--- config.mk ---
export PLATFORM = ihp-sg13g2
export DESIGN_NAME = tile_serializer
export DESIGN_NICKNAME = d
export VERILOG_FILES = /design/src/rtl/tile_serializer.sv
export SDC_FILE = /design/constraint.sdc
export NUM_CORES = 2
export LEC_CHECK = 0
export BUFFER_PORTS_ARGS = -buffer_cell sg13g2_buf_1
export CORE_MARGIN = 17
export CORE_UTILIZATION = 50
export DETAILED_ROUTE_END_ITERATION = 7
export GPL_ROUTABILITY_DRIVEN = 0
export PLACE_DENSITY = 0.75
export SYNTH_ARGS = -nofsm -noshare
export SYNTH_HDL_FRONTEND = slang
export SYNTH_SLANG_ARGS = --single-unit
--- constraint.sdc ---
create_clock -name clk -period 1.95 [get_ports clk]
set_clock_uncertainty 0.1 [all_clocks]
set_input_delay 0.2925 -clock clk [delete_from_list [all_inputs] [get_ports clk]]
set_output_delay 0.2925 -clock clk [all_outputs]
set_load 0.03 [all_outputs]
--- src/rtl/tile_serializer.sv ---
// Tile serializer: picks the lowest-indexed pending warp tile, buffers its pixels and
// streams them over valid/ready. Define TILE_SERIALIZER_SERPENTINE_EN for serpentine scan order.
module tile_serializer #(
  parameter int WARP_WIDTH     = 8,
  parameter int WARP_HEIGHT    = 8,
  parameter int TILE_WIDTH     = 8,
  parameter int TILE_HEIGHT    = 8,
  parameter int NUM_TILES      = WARP_WIDTH * WARP_HEIGHT,
  parameter int TILE_IDX_WIDTH = $clog2(NUM_TILES),
  parameter int COLORS         = 3,
  parameter int COLOR_DEPTH    = 8,
  parameter int DATA_WIDTH     = COLORS * COLOR_DEPTH
) (
  input  logic                          clk,
  input  logic                          rst,
  input  logic                          enable,
  input  logic [NUM_TILES-1:0]          tile_valid,
  input  logic [DATA_WIDTH-1:0]         tile_in [TILE_WIDTH][TILE_HEIGHT],
  output logic [TILE_IDX_WIDTH-1:0]     tile_sel,
  output logic                          tile_ack,
  output logic [DATA_WIDTH-1:0]         pix_data,
  output logic                          pix_valid,
  input  logic                          pix_ready,
  output logic                          pix_last,
  output logic [$clog2(TILE_WIDTH)-1:0] pix_x,
  output logic [$clog2(TILE_HEIGHT)-1:0] pix_y,
  output logic                          busy
);

  localparam int PIX = TILE_WIDTH * TILE_HEIGHT;
  localparam int CW  = $clog2(PIX);
  localparam int XW  = $clog2(TILE_WIDTH);
  localparam int YW  = $clog2(TILE_HEIGHT);

  typedef enum logic [1:0] {IDLE, LOAD, STREAM, ACK} state_t;

  state_t                  state, state_next;
  logic [NUM_TILES-1:0]    served;
  logic [NUM_TILES-1:0]    pending;
  logic [TILE_IDX_WIDTH-1:0] first_idx;
  logic [CW-1:0]           count;
  logic                    last_pix;
  logic [XW-1:0]           col;
  logic [XW-1:0]           x_scan;
  logic [YW-1:0]           row;
  logic                    streaming;
  logic [DATA_WIDTH-1:0]   buffer [TILE_WIDTH][TILE_HEIGHT];

  assign pending  = tile_valid & ~served;
  assign last_pix = (count == CW'(PIX - 1));

  // Lowest set index wins: scan downward so the last hit is the smallest index.
  always_comb begin
    first_idx = '0;
    for (int i = NUM_TILES - 1; i >= 0; i--) begin
      if (pending[i]) first_idx = TILE_IDX_WIDTH'(i);
    end
  end

  // NOTE: every variable written in always_comb gets a default first, so no path infers a latch.
  always_comb begin
    state_next = state;
    case (state)
      IDLE:    if (enable && (|pending)) state_next = LOAD;
      LOAD:    state_next = STREAM;
      STREAM:  if (pix_ready && last_pix) state_next = ACK;
      ACK:     state_next = IDLE;
      default: state_next = IDLE;
    endcase
  end

  // NOTE: sequential state uses non-blocking assignments so all registers update from pre-edge values.
  always_ff @(posedge clk) begin
    if (rst) begin
      state    <= IDLE;
      tile_sel <= '0;
      served   <= '0;
      count    <= '0;
    end else begin
      state  <= state_next;
      served <= served & tile_valid;
      case (state)
        IDLE:    if (state_next == LOAD) tile_sel <= first_idx;
        LOAD: begin
          served[tile_sel] <= 1'b1;
          count            <= '0;
        end
        // The counter stops on the last pixel instead of wrapping.
        STREAM:  if (pix_ready && !last_pix) count <= count + 1'b1;
        default: ;
      endcase
    end
  end

  // NOTE: the pixel buffer is storage, not control; it is not reset because outputs are gated outside STREAM.
  always_ff @(posedge clk) begin
    if (state == LOAD) buffer <= tile_in;
  end

  assign streaming = (state == STREAM);
  assign col       = XW'(count % CW'(TILE_WIDTH));
  assign row       = YW'(count / CW'(TILE_WIDTH));

`ifdef TILE_SERIALIZER_SERPENTINE_EN
  assign x_scan = row[0] ? (XW'(TILE_WIDTH - 1) - col) : col;
`else
  assign x_scan = col;
`endif

  assign pix_valid = streaming;
  assign pix_last  = streaming && last_pix;
  assign pix_x     = streaming ? x_scan : '0;
  assign pix_y     = streaming ? row : '0;
  assign pix_data  = streaming ? buffer[x_scan][row] : '0;
  assign tile_ack  = (state == ACK);
  assign busy      = (state != IDLE);

endmodule

==> impl_metrics.ini <==
[cts]
clk_latency_ps = 450
clockRootBuffer = buf_16
htreeDepth = 5
cts_tree = built
numClockSinks = 1614
cts_buffer_depth = 4
path_clk_slew_ps = 30
cts_buffers = 251

[pwr]
p_int_uw = 86400
power.switching_uw = 22800
sw_frac_of_total_pct = 20.9
powerDensity_mw_per_mm2 = 528
leakagePower_uw = 6.09
clockPowerShare_pct = 27.9
p_seq_share_pct = 55.9
power_frac_comb_pct = 16.2
ir_drop_uv = 13300

[cells_and_area]
layout_common_cells = buf_1 (2081), mux2_1 (1629), tiehi (1614)
final_common_cell = buf_1
nNetsFinal = 12200
areaGrowthSynthToFinish_pct = 53.3
drive_gt1_share_pct = 8.09
final_area_mm2 = 0.207

[drt]
ant_nets = 0
first_iter_violations = 8630
drt-vias-per-instance = 6.77
num_vias = 71700
wl_per_cell_um = 51.9
totalWireLength_um = 550000
dr.pass1.iters = 8
post-route-drc-count = 0

[sta]
slew_viol_final = 0
drv_fanout = 1
finalCritPeriodShare_pct = 135
holdWs_ps = 214
final.min_clock_period_ps = 2630
worstMarginPinSlew_ps = 763
slew_headroom_pct = 69.6
setup_violations = 29
finalHoldViolations = 0
fmax_ghz = 0.380
rsz0062_at_grt = true
worst_slack_ps = -679

[setup_path]
r2r_start = state[0]
crit_type = reg -> out
reg2reg_depth = 9
cp_max_fo = 8
r2r_slack_ps = 40
r2r_end = served[11]
startpoint_type = flip-flop
cp-end-kind = output port
cp.arrival_ps = 2240
required_ps = 1560

[synth]
synth-seq-area-share_pct = 58.6
ys_ff_latch = 1614
ys_warn_count = 1
synth_area_per_cell_um2 = 27.4
yosysUniqueCellTypes = 35
syn_area_mm2 = 0.135
syn_inst = 4917

[worst_hold_path]
hp-class = reg -> reg
hold_end = buffer[1022]
hold_start = buffer[1022]
hold_path_depth = 1

[die]
tap_cells = 0
initial_core_util_pct = 50.6
die_x_um = 554
core-area_mm2 = 0.267
die_area_mm2 = 0.306
num_rows = 136
die_h_um = 554
ios = 1644

[placed_design]
placed_area_mm2 = 0.165
dp_worst_setup_slack_ps = -610
place_hpwl_um = 365000
io_buffers = 1643

[run_status]
violations = fanout limit, setup timing
outcome = complete, but fails checks

[global_routing]
grt_pass1_vias = 69400
antenna_found_initial = 40
grt_max_degree = 17
grt_pass1_wl_um = 711000
grt_usage_pct = 21.7
grt_overflow = 0

[run]
maxCapViolations = 0
==> critical path, cell delays in order, from the launching register on <==
cell      delay [ps]
dfrbpq_2         200
buf_8            100
buf_8             70
nor2b_2          120
buf_8            110
nand3_1          120
nand3_1           80
nand2b_1          80
nand3_1           90
o21ai_1          420
buf_8            190
nand2_2           90
buf_8            110
==> state kept, by name (all words and copies together) (netlist names) <==
register,cells
buffer,1536
served,64
count,6
tile_sel,6
state,2
==> layout make-up <==
type / instances / area (um^2)
antenna: 14 / 76.2
clock buffer: 261 / 11800
clock inverter: 1 / 7.26
fill: 8459 / 59900
inverter: 19 / 132
multi-input combinational: 2904 / 52800
sequential: 1614 / 79100
tie: 1614 / 11700
timing repair buffer: 4165 / 51200
==> cell usage after synthesis (all sizes together) <==
master | n | share of area, %
mux2 | 1639 | 22
dfrbpq | 1614 | 59
buf | 379 | 2.5
mux4 | 374 | 11
nor2 | 140 | 0.76
o21ai | 118 | 0.79
nand2b | 96 | 0.66
a22oi | 93 | 0.75
nand2 | 81 | 0.44
nor2b | 75 | 0.55
a21oi | 64 | 0.43
a221oi | 47 | 0.51
nand3 | 38 | 0.26
nor3 | 37 | 0.25
nor4 | 26 | 0.27
and2 | 24 | 0.16
inv | 19 | 0.077
nand4 | 17 | 0.14
a21o | 8 | 0.075
or2 | 8 | 0.054
and3 | 5 | 0.047
nand3b | 4 | 0.038
or3 | 4 | 0.038
and4 | 2 | 0.022
or4 | 2 | 0.023
xnor2 | 2 | 0.022
tiehi | 1 | 0.0054
==> worst max-delay path by stage <==
stage / slack (ps) / end / startpoint / cells after the start
3_3_place_gp: -560 / pix_data[10] / count[2] / 10
3_5_place_dp: -610 / pix_data[10] / count[2] / 10
2_1_floorplan: 20 / pix_data[15] / count[2] / 8
6_report: -680 / pix_data[13] / count[1] / 12
4_1_cts: -850 / pix_data[7] / count[2] / 9
5_1_grt: -910 / pix_data[2] / count[2] / 12
==> power groups by stage <==
stage                     Combinational (uW)  Clock, uW  Sequential [uW]
after detailed placement               14000          0            60500
final                                  17700      30500            61000
after CTS                              16400      29600            60200
after global placement                 13700          0            60200
after floorplan                         9740          0            58500
after global routing                   18500      31300            61500
==> cells by family (layout without fill, tap and decap cells) <==
logic type / Yosys count / after routing / synth area share, %
compound gates: 330 / 330 / 2.55
xor+xnor: 2 / 2 / 0.0215
buf+inv: 398 / 4446 / 2.54
flops: 1614 / 1614 / 58.6
mux: 2013 / 2013 / 32.6
other cells: 1 / 1628 / 0.00538
simple gates: 559 / 559 / 3.69
==> through the flow <==
step | instances | setup TNS (ps) | total power [uW] | util (%)
2_1_floorplan | 6530 | 0 | 68300 | -
3_3_place_gp | 8614 | -6370 | 73900 | 61.9
3_5_place_dp | 8618 | -7120 | 74500 | 61.9
4_1_cts | 10500 | -17150 | 106000 | 76.9
5_1_grt | 10600 | -19240 | 111000 | 77.5
6_report | 10600 | -14200 | 109000 | 77.6
==> what timing repair did <==
action | in CTS | in global routing
hold buffers | 1602 | 1
gates resized for setup | 202 | 147
setup buffers | 34 | 78
hold endpoints to repair | 1601 | 1
endpoints found under the setup margin | 30 | 114
pin swaps | 63 | 76
==> layer usage <==
layer,GRT usage [%],wire length (um),vias to the layer above,part of all wire [%]
Metal5,0.792,10100,-,1.8
Metal1,-,-,29800,-
Metal3,32.4,221000,6296,40
Metal4,5.96,72500,696,13
Metal2,49.9,246000,34900,45
Note: power is estimated with default switching activity, not from simulation.
